<file path="config.mk">
export PLATFORM = ihp-sg13g2
export DESIGN_NAME = cl_seq
export DESIGN_NICKNAME = d
export VERILOG_FILES = /design/src/rtl/cl_seq.sv
export SDC_FILE = /design/constraint.sdc
export NUM_CORES = 1
export LEC_CHECK = 0
export BUFFER_PORTS_ARGS = -buffer_cell sg13g2_buf_2
export CAP_MARGIN = 10
export CORE_AREA = 18 18 81 84
export DETAILED_ROUTE_END_ITERATION = 12
export DIE_AREA = 0 0 99 102
export GPL_ROUTABILITY_DRIVEN = 0
export PLACE_DENSITY = 0.9
export SETUP_SLACK_MARGIN = 0.3
export SYNTH_ARGS = -nofsm -noshare
export SYNTH_HDL_FRONTEND = slang
export SYNTH_SLANG_ARGS = --single-unit
</file>
<file path="constraint.sdc">
create_clock -name clk -period 2.02 [get_ports clk]
set_input_delay 0.101 -clock clk [delete_from_list [all_inputs] [get_ports clk]]
set_output_delay 0.101 -clock clk [all_outputs]
set_load 0.05 [all_outputs]
</file>
<file path="src/rtl/cl_seq.sv">
// Bit-serial sequencer for the shared 1-bit logic cell: shifts an operand pair through the cell
// LSB first, assembles the N-bit result and pulses done for one cycle.
module cl_seq #(
  parameter int unsigned N = 4
) (
  input  logic         clk,
  input  logic         reset,
  input  logic         start,
  input  logic [N-1:0] a,
  input  logic [N-1:0] b,
  input  logic [1:0]   s,
  output logic         busy,
  output logic         done,
  output logic [N-1:0] out,
  output logic         zero
);

  localparam int unsigned CW = $clog2(N + 1);

  typedef enum logic [1:0] {StIdle, StRun, StDone} state_e;

  state_e         state_q, state_d;
  logic [N-1:0]   a_sh_q, a_sh_d;
  logic [N-1:0]   b_sh_q, b_sh_d;
  logic [1:0]     s_q, s_d;
  logic [CW-1:0]  cnt_q, cnt_d;
  logic [N-1:0]   res_sh_q, res_sh_d;
  logic [N-1:0]   out_q, out_d;
  logic           zero_q, zero_d;
  logic           cell_out;
  logic [N-1:0]   res_next;

  // The shared logic cell.
  always_comb begin
    cell_out = 1'b0;
    case (s_q)
      2'b00:   cell_out = a_sh_q[0] & b_sh_q[0];
      2'b01:   cell_out = a_sh_q[0] | b_sh_q[0];
      2'b10:   cell_out = a_sh_q[0] ^ b_sh_q[0];
      default: cell_out = ~a_sh_q[0];
    endcase
  end

  assign res_next = {cell_out, res_sh_q[N-1:1]};

  always_comb begin
    state_d  = state_q;
    a_sh_d   = a_sh_q;
    b_sh_d   = b_sh_q;
    s_d      = s_q;
    cnt_d    = cnt_q;
    res_sh_d = res_sh_q;
    out_d    = out_q;
    zero_d   = zero_q;
    unique case (state_q)
      StIdle: begin
        if (start) begin
          a_sh_d   = a;
          b_sh_d   = b;
          s_d      = s;
          cnt_d    = '0;
          res_sh_d = '0;
          state_d  = StRun;
        end
      end
      StRun: begin
        res_sh_d = res_next;
        a_sh_d   = a_sh_q >> 1;
        b_sh_d   = b_sh_q >> 1;
        cnt_d    = cnt_q + CW'(1);
        if (cnt_q == CW'(N - 1)) begin
          out_d   = res_next;
          zero_d  = (res_next == '0);
          state_d = StDone;
        end
      end
      StDone: state_d = StIdle;
      default: state_d = StIdle;
    endcase
  end

  always_ff @(posedge clk) begin
    if (reset) begin
      state_q  <= StIdle;
      a_sh_q   <= '0;
      b_sh_q   <= '0;
      s_q      <= '0;
      cnt_q    <= '0;
      res_sh_q <= '0;
      out_q    <= '0;
      zero_q   <= 1'b0;
    end else begin
      state_q  <= state_d;
      a_sh_q   <= a_sh_d;
      b_sh_q   <= b_sh_d;
      s_q      <= s_d;
      cnt_q    <= cnt_d;
      res_sh_q <= res_sh_d;
      out_q    <= out_d;
      zero_q   <= zero_d;
    end
  end

  assign busy = (state_q != StIdle);
  assign done = (state_q == StDone);
  assign out  = out_q;
  assign zero = zero_q;

endmodule

</file>
==> qor.csv, run 1 <==
stage;metric;value;unit
finish;nets;188;
drt;DR WL/cell;20.6;um
placed_design;Post-DP HPWL;2920;um
yosys;Synth Register Bits;23;
timing;number of slew-limit violations in the final report;0;
cts;Post-CTS Setup Inserts;0;
timing;fin crit share;0.580;
cts;CTS buffer count;5;
floorplan;die height;102;um
critical_path;crit path DAT;1250;ps
drt;DRC errors left;0;
cts;CTS tree;done;
cts;worst-skew pair later-pin latency;200;ps
pwr;Pleak;109;nW
yosys;simple-gate portion of the synthesized area;0.233;
critical_path;reg2reg end;cnt_q[2];
status;outcome;complete, no violations;
yosys;post-synth top area cell;dfrbpq_1;
drt;Metal4 wire len;130;um
drt;Vias/cell;5.80;
cts;post_cts resized;0;
yosys;largest family of logic cells by synthesized area;simple AND/OR/NAND/NOR gates;
critical_path;Worst EP required;2090;ps
drt;ANT nets after route;0;
yosys;post-synthesis mux area share;0.0256;
cts;number of clock sinks;23;
timing;Fin. Hold Viols;0;
min_path;HP Class;in2reg;
pwr;Max IR drop VDD;2030;uV
timing;# setup viols final;0;
yosys;Syn. warnings;1;
drt;vias;1010;
yosys;Post-Syn Instances;127;
min_path;min-delay src;s[0];
drt;final WL;3580;um
floorplan;core area;0.00401;sq mm
yosys;Synth top area share;0.529;
finish;Fillers;205;
timing;worst-margin pin slew;279;ps
drt;Metal3 Wirelength;1290;um
yosys;most frequent cell after synthesis;dfrbpq_1;
pwr;pwr dens;346;mW/mm^2
cts;htree depth;2;
run;Max-Cap Viols;0;
critical_path;CP Capture Type;flop;
cts;clock-pin slew on the worst setup and hold paths;60;ps
grt;total grt overflow;0;
timing;Tmin final;1170;ps
yosys;Netlist cell types;27;
floorplan;DIE AREA;0.0101;sq mm
yosys;Commonest cells post-synth;dfrbpq_1 (23), nor2_1 (16), nand2_1 (14);
yosys;Seq/Total Area, Yosys;0.529;
drt;DRT Metal2 WL;2150;um
cts;CTS Hold Bufs;0;
finish;layout cell share with drive strength beyond 1;0.161;
grt;largest net degree at the start of global routing;9;
yosys;dominant cells by area after synthesis;dfrbpq_1 (53%), nor2_1 (5.5%), nand2_1 (4.8%);
cts;clk buf depth;2;
yosys;Synth Cell Area;0.00213;sq mm
grt;GRT Resource Usage Total;0.0547;
critical_path;Startpoint Class;flop;
finish;Synth-to-Final Area Change;15.6;%
finish;fin cells;174;
finish;antenna diode count;0;
timing;Setup Total Neg Slack;0;ps
yosys;mean post-synth cell area;16.8;sq um
yosys;XOR/XNOR Fraction of Synth Area;0;
critical_path;R2R depth;5;
floorplan;die width;99;um
timing;achievable frequency;853;MHz
min_path;hold path endpoint;s_q[0];
cts;root buffer cell;buf_2;
grt;antenna violations before repair;0;
placed_design;Inst Count DP;168;
timing;pins over their fanout limit;0;
floorplan;Tapcells;0;
floorplan;I/O pin count;20;
timing;clk_skew;2.21;ps
min_path;hold-critical path depth;3;
critical_path;FF-to-FF Start;state_q[0];
timing;RSZ-0062 raised after global routing;no;
yosys;post-synthesis compound-gate area fraction;0.143;
drt;First-pass DRT Iterations;4;
grt;vias in the first global route;985;
placed_design;PortBufs;19;
yosys;main flop type after synthesis;dfrbpq_1;
critical_path;Crit Path Category;reg2reg;
grt;first-pass GRT wire length;6050;um
critical_path;R2R Setup Slk;850;ps
timing;Slew HR;0.889;
drt;drt first-iter violations;73;
critical_path;CP max FO;8;
floorplan;Initial Util;0.531;
floorplan;Core Rows;17;
-- per-stage QoR --
stage                     instance area [sq um]  hold WS (ps)   util  power (mW)  setup slack, ps
after floorplan                            2290           160      -       0.701             1030
after global placement                     2410           274  0.601       0.715              932
after detailed placement                   2410           288  0.601       0.719              883
after CTS                                  2460          74.0  0.614       0.852              854
after global routing                       2460          80.0  0.614       0.879              706
final                                      2460          83.4  0.614       0.852              848
-- flip-flops by register name, indices dropped and copies added, names as in the netlist --
signal	count
s_q	2
out	4
a_sh_q	4
zero	1
res_sh_q	3
b_sh_q	4
cnt_q	3
state_q	2
-- cells by family (layout without fill, tap and decap cells) --
logic type | after synthesis | after routing
and+or+nand+nor | 56 | 56
DFF | 23 | 23
AOI/OAI and AO/OA | 30 | 30
buffers and inverters | 14 | 39
other | 1 | 23
muxes | 3 | 3
-- cell usage in the layout (no fill, tap or decap), drive strengths merged --
| master | synthesis | final |
|---|---|---|
| a21o | 1 | 1 |
| a21oi | 8 | 8 |
| a221oi | 3 | 3 |
| a22oi | 7 | 7 |
| and2 | 2 | 2 |
| and3 | 3 | 3 |
| buf | 6 | 30 |
| dfrbpq | 23 | 23 |
| inv | 8 | 9 |
| mux2 | 3 | 3 |
| nand2 | 14 | 14 |
| nand2b | 5 | 5 |
| nand3 | 2 | 2 |
| nor2 | 17 | 17 |
| nor2b | 1 | 1 |
| nor3 | 6 | 6 |
| nor4 | 1 | 1 |
| o21ai | 11 | 11 |
| or2 | 1 | 1 |
| or3 | 4 | 4 |
| tiehi | 1 | 23 |
-- how the worst max path moves through the flow --
stage / startpoint / endpoint / cells past startpoint
6_report: state_q[0] / cnt_q[2] / 5
5_1_grt: state_q[0] / b_sh_q[0] / 5
4_1_cts: state_q[0] / cnt_q[2] / 5
3_5_place_dp: state_q[0] / cnt_q[2] / 5
3_3_place_gp: state_q[0] / res_sh_q[3] / 5
2_1_floorplan: state_q[1] / s_q[1] / 5
-- where the power goes --
part	internal (mW)	switching, mW
registers	0.632	0.00956
logic	0.0278	0.0408
clock network	0.0510	0.0906
total	0.710	0.141
-- layer usage --
layer,global-route usage,share of wire,vias up
Metal5,0,0,-
Metal3,0.0687,0.36,29
Metal2,0.159,0.60,457
Metal1,-,-,524
Metal4,0,0.036,0
-- critical path, cell delays in order (launching register included) --
cell	delay, ps
dfrbpq_1	230
buf_1	150
o21ai_1	270
buf_1	220
a22oi_1	110
nor2_1	80
-- area by class of cell --
type,count,area [sq um],share of cell area
repair buffers,25,216,0.0878
clock buffers,5,45.4,0.0184
flip-flops and latches,23,1130,0.458
inverters,8,45.4,0.0184
multi-input cells,89,855,0.347
clock inverters,1,5.44,0.00221
tie cells,23,167,0.0678
Note: power is estimated with default switching activity, not from simulation.
==> run 2, diff against run 1 <==
Settings changed: ABC_AREA from default to 1, PLACE_DENSITY 0.9 to 0.86.
Clock period 2.02 ns to 1.2 ns, I/O delays scaled along.
==> qor.csv, run 2 <==
stage;metric;value;unit
timing;Tmin final;891;ps
timing;achievable frequency;1120;MHz
floorplan;die height;102;um
finish;layout cell share with drive strength beyond 1;0.230;
grt;total grt overflow;0;
yosys;Commonest cells post-synth;dfrbpq_1 (23), o21ai_1 (22), nor2_1 (16);
critical_path;crit path DAT;960;ps
cts;CTS tree;done;
finish;Synth-to-Final Area Change;27.0;%
pwr;pwr dens;579;mW/mm^2
finish;antenna diode count;0;
yosys;Seq/Total Area, Yosys;0.568;
timing;clk_skew;10.4;ps
drt;First-pass DRT Iterations;4;
drt;Vias/cell;5.30;
yosys;dominant cells by area after synthesis;dfrbpq_1 (57%), o21ai_1 (10%), nor2_1 (5.9%);
timing;Fin. Hold Viols;0;
critical_path;reg2reg end;b_sh_q[1];
grt;GRT Resource Usage Total;0.0531;
grt;largest net degree at the start of global routing;9;
min_path;hold-critical path depth;3;
pwr;P_sw;256;uW
timing;number of slew-limit violations in the final report;0;
grt;vias in the first global route;943;
cts;clock-pin slew on the worst setup and hold paths;70;ps
floorplan;Tapcells;0;
timing;fin crit share;0.742;
critical_path;R2R depth;4;
status;outcome;complete, no violations;
floorplan;core area;0.00401;sq mm
min_path;min-delay src;s[1];
yosys;most frequent cell after synthesis;dfrbpq_1;
cts;worst-skew pair later-pin latency;200;ps
pwr;Clock power frac;0.170;
drt;drt first-iter violations;83;
pwr;Pleak;103;nW
critical_path;CP Capture Type;flop;
floorplan;I/O pin count;20;
drt;ANT nets after route;0;
yosys;simple-gate portion of the synthesized area;0.198;
floorplan;die width;99;um
cts;clk buf depth;2;
yosys;Synth Register Bits;23;
yosys;mean post-synth cell area;15.6;sq um
yosys;Synth Cell Area;0.00198;sq mm
drt;final WL;3790;um
yosys;XOR/XNOR Fraction of Synth Area;0;
min_path;HP Class;in2reg;
yosys;Syn. warnings;1;
timing;worst-margin pin slew;215;ps
run;Max-Cap Viols;0;
finish;Fillers;216;
min_path;hold path endpoint;s_q[1];
finish;most common library cell in the layout ignoring fill and taps;buf_2;
cts;htree depth;2;
timing;Slew HR;0.914;
cts;root buffer cell;buf_2;
critical_path;R2R Setup Slk;310;ps
cts;number of clock sinks;23;
placed_design;Inst Count DP;169;
timing;# setup viols final;0;
floorplan;Core Rows;17;
yosys;largest family of logic cells by synthesized area;simple AND/OR/NAND/NOR gates;
timing;pins over their fanout limit;0;
finish;nets;201;
cts;CTS buffer count;5;
yosys;Netlist cell types;19;
pwr;Reg power frac;0.740;
yosys;post-synthesis compound-gate area fraction;0.164;
critical_path;CP max FO;6;
critical_path;Crit Path Category;reg2reg;
yosys;Synth top area share;0.568;
pwr;Max IR drop VDD;3360;uV
grt;antenna violations before repair;0;
placed_design;Post-DP HPWL;2630;um
pwr;Combinational Power Share;0.089;
yosys;post-synthesis mux area share;0;
finish;fin cells;187;
finish;leading cell types in the layout, fill and taps excluded;buf_2 (25), tiehi (23), o21ai_1 (22), dfrbpq_1 (19), inv_1 (15);
floorplan;DIE AREA;0.0101;sq mm
timing;RSZ-0062 raised after global routing;yes;
yosys;main flop type after synthesis;dfrbpq_1;
timing;Setup Total Neg Slack;0;ps
drt;DR WL/cell;20.3;um
critical_path;Worst EP required;1270;ps
grt;first-pass GRT wire length;5820;um
pwr;Sw Share;0.175;
drt;vias;991;
placed_design;PortBufs;19;
floorplan;Initial Util;0.495;
yosys;post-synth top area cell;dfrbpq_1;
critical_path;Startpoint Class;flop;
pwr;Power Internal;1.20;mW
drt;DRC errors left;0;
yosys;Post-Syn Instances;127;
critical_path;FF-to-FF Start;state_q[0];
## run 2: changes by cell type after synthesis, sizes merged, moves of 3 or more
cell | previous run | this run
nor3 | 6 | 1
mux2 | 3 | 0
or3 | 4 | 0
nand3 | 2 | 10
a221oi | 3 | 0
o21ai | 11 | 22
inv | 8 | 17
and3 | 3 | 0
a22oi | 7 | 4
## run 2: critical path, stage by stage (launching register included)
cell and delay (ps):
dfrbpq_2 220, o21ai_1 200, buf_1 190, nand3_1 90, o21ai_1 60
## run 2: area by class of cell
cell class              instances  area, sq um  share of cell area
flip-flops and latches         23         1130               0.450
multi-input cells              82          740               0.294
repair buffers                 36          323               0.128
tie cells                      23          167              0.0662
inverters                      17          105              0.0418
clock buffers                   5         45.4              0.0180
clock inverters                 1         5.44             0.00216
## run 2: per-layer routing
layer,part of all wire,track usage,vias up,wire length (um)
Metal1,-,-,533,-
Metal3,0.33,0.0669,39,1240
Metal4,0.044,0,0,166
Metal5,0,0,-,0
Metal2,0.63,0.155,419,2380
## run 2: cells by family after synthesis
logic type,after synthesis
buf+inv,21
other cells,1
compound gates,35
flops,23
simple gates,47
## run 2: worst max path at each step
stage,start,end,slack (ps)
finish,state_q[0],b_sh_q[1],310
global route,cnt_q[0],out[0],230
CTS,state_q[1],b_sh_q[1],300
detailed placement,state_q[1],b_sh_q[1],220
global placement,state_q[1],b_sh_q[2],270
floorplan,state_q[1],s_q[0],310
## run 2: power groups by stage
stage	Combinational (mW)	Clock [mW]	Sequential [mW]
6_report	0.130	0.249	1.08
3_3_place_gp	0.105	0	1.10
5_1_grt	0.148	0.285	1.08
3_5_place_dp	0.109	0	1.10
4_1_cts	0.115	0.252	1.08
2_1_floorplan	0.0766	0	1.10
## run 2: per-stage QoR
stage	util	setup WS [ps]	hold WS (ps)	instance area [sq um]	power, mW
5_1_grt	0.629	230	27.6	2520	1.51
3_5_place_dp	0.581	220	206	2330	1.21
6_report	0.629	309	35.4	2520	1.46
3_3_place_gp	0.581	265	205	2330	1.20
2_1_floorplan	-	314	159	2150	1.17
4_1_cts	0.606	300	13.6	2430	1.44
## run 2: repair_timing
item / in CTS / in global routing
resized for setup: 2 / 11
endpoints found under the setup margin: 10 / 19
setup buffers: 4 / 6
hold buffers: 1 / 1
hold endpoints to repair: 2 / 1
pin swaps: 2 / 4
==> run 3, diff against run 2 <==
Clock period 1.2 ns to 0.9 ns, I/O delays scaled along.
==> qor.csv, run 3 (same netlist as run 2, synthesis figures left out) <==
stage;metric;value;unit
floorplan;Core Rows;17;
timing;Slew HR;0.913;
critical_path;R2R depth;5;
critical_path;Critical-path top delay cell;dfrbpq_2;
timing;worst-margin pin slew;218;ps
placed_design;PortBufs;19;
timing;# setup viols final;0;
cts;clk buf depth;2;
drt;Vias/cell;5.61;
pwr;pwr dens;717;mW/mm^2
timing;number of slew-limit violations in the final report;0;
critical_path;most used cell along the critical path;o21ai_1;
drt;DR WL/cell;22.3;um
finish;most common library cell in the layout ignoring fill and taps;buf_2;
floorplan;die width;99;um
drt;drt first-iter violations;103;
critical_path;CP peak stage delay;220;ps
timing;fin crit share;0.986;
timing;RSZ-0062 raised after global routing;yes;
pwr;Max IR drop VDD;4200;uV
grt;antenna violations before repair;0;
critical_path;FF-to-FF Start;state_q[0];
finish;fin cells;197;
cts;root buffer cell;buf_2;
floorplan;DIE AREA;0.0101;sq mm
critical_path;worst-path cell chain;o21ai_1, buf_1, inv_2, o21ai_1, a21oi_1;
critical_path;CP max FO;4;
floorplan;I/O pin count;20;
cts;CTS buffer count;5;
grt;total grt overflow;0;
timing;Tmin final;887;ps
cts;worst-skew pair later-pin latency;210;ps
finish;multi-input logic area;773;sq um
timing;achievable frequency;1130;MHz
cts;CTS tree;done;
pwr;total power;2.04;mW
placed_design;Inst Count DP;171;
drt;final WL;4390;um
min_path;HP Class;in2reg;
critical_path;crit path DAT;980;ps
grt;vias in the first global route;1075;
critical_path;Crit path max-delay family;compound AO/OA/AOI/OAI gates;
placed_design;Post-DP HPWL;2790;um
floorplan;Tapcells;0;
min_path;min-delay src;a[3];
critical_path;Worst EP required;1000;ps
cts;htree depth;2;
grt;largest net degree at the start of global routing;9;
floorplan;Initial Util;0.495;
status;outcome;complete, no violations;
timing;pins over their fanout limit;0;
drt;DRC errors left;0;
cts;number of clock sinks;23;
timing;clk_skew;9.48;ps
critical_path;worst setup path endpoint;a_sh_q[1];
critical_path;Setup crit start;state_q[0];
grt;first-pass GRT wire length;6620;um
drt;ANT nets after route;0;
grt;GRT Resource Usage Total;0.0620;
critical_path;R2R Setup Slk;10;ps
finish;leading cell types in the layout, fill and taps excluded;buf_2 (25), tiehi (23), o21ai_1 (22), dfrbpq_1 (13);
critical_path;Crit Path Category;reg2reg;
floorplan;die height;102;um
finish;Synth-to-Final Area Change;43.5;%
drt;First-pass DRT Iterations;4;
critical_path;Startpoint Class;flop;
critical_path;CP Capture Type;flop;
finish;nets;209;
run;Max-Cap Viols;0;
finish;antenna diode count;0;
timing;Fin. Hold Viols;0;
finish;Fillers;201;
cts;clock-pin slew on the worst setup and hold paths;80;ps
critical_path;Buffers & Inverters on Critical Path;2;
pwr;Pleak;91.4;nW
drt;vias;1105;
finish;layout cell share with drive strength beyond 1;0.355;
finish;Seq. cell area;0.00114;sq mm
critical_path;reg2reg end;a_sh_q[1];
finish;fin util;0.710;
critical_path;WP depth;5;
floorplan;core area;0.00401;sq mm
-- run 3: worst reg2reg max path: cells and delay by family, from the launching register on --
| family | cells | stage delay (ps) |
|---|---|---|
| compound gates | 3 | 380 |
| buf+inv | 2 | 180 |
| flops | 1 | 220 |
-- run 3: worst min-delay path by stage --
stage	to	slack, ps	depth (start not counted)
2_1_floorplan	s_q[0]	140	2
3_3_place_gp	a_sh_q[3]	210	2
3_5_place_dp	b_sh_q[3]	210	2
4_1_cts	b_sh_q[3]	20	3
5_1_grt	b_sh_q[1]	50	3
6_report	a_sh_q[3]	60	3
-- run 3: metal layers --
layer / track usage / wire length, um
Metal4: 0.00564 / 460
Metal5: 0 / 0
Metal3: 0.0825 / 1510
Metal2: 0.169 / 2420
-- run 3: where the power goes --
group,switching (mW),total (mW),internal (mW)
sequential,0.0219,1.44,1.42
combinational,0.126,0.232,0.107
clock,0.227,0.366,0.139
total,0.374,2.04,1.67
-- run 3: area by class of cell --
class | count | area share
flip-flops and latches | 23 | 0.402
multi-input cells | 82 | 0.271
repair buffers | 44 | 0.205
tie cells | 23 | 0.0586
inverters | 17 | 0.0401
clock buffers | 7 | 0.0210
clock inverters | 1 | 0.00191
-- run 3: per-stage QoR --
stage | TNS (ps) | area, sq um | hold WS, ps | worst slack [ps]
3_5_place_dp | -12.1 | 2360 | 213 | -10.8
4_1_cts | 0 | 2680 | 16.6 | 74.3
6_report | 0 | 2850 | 58.9 | 13.0
5_1_grt | -237 | 2850 | 47.9 | -59.9
3_3_place_gp | 0 | 2360 | 207 | 42.0
2_1_floorplan | 0 | 2180 | 144 | 58.7
-- run 3: timing repair --
action,in CTS,in global routing
hold endpoints to repair,4,0
hold buffers,3,0
setup endpoints to repair,30,30
setup buffers,11,4
pin swaps,4,6
gates resized for setup,26,22
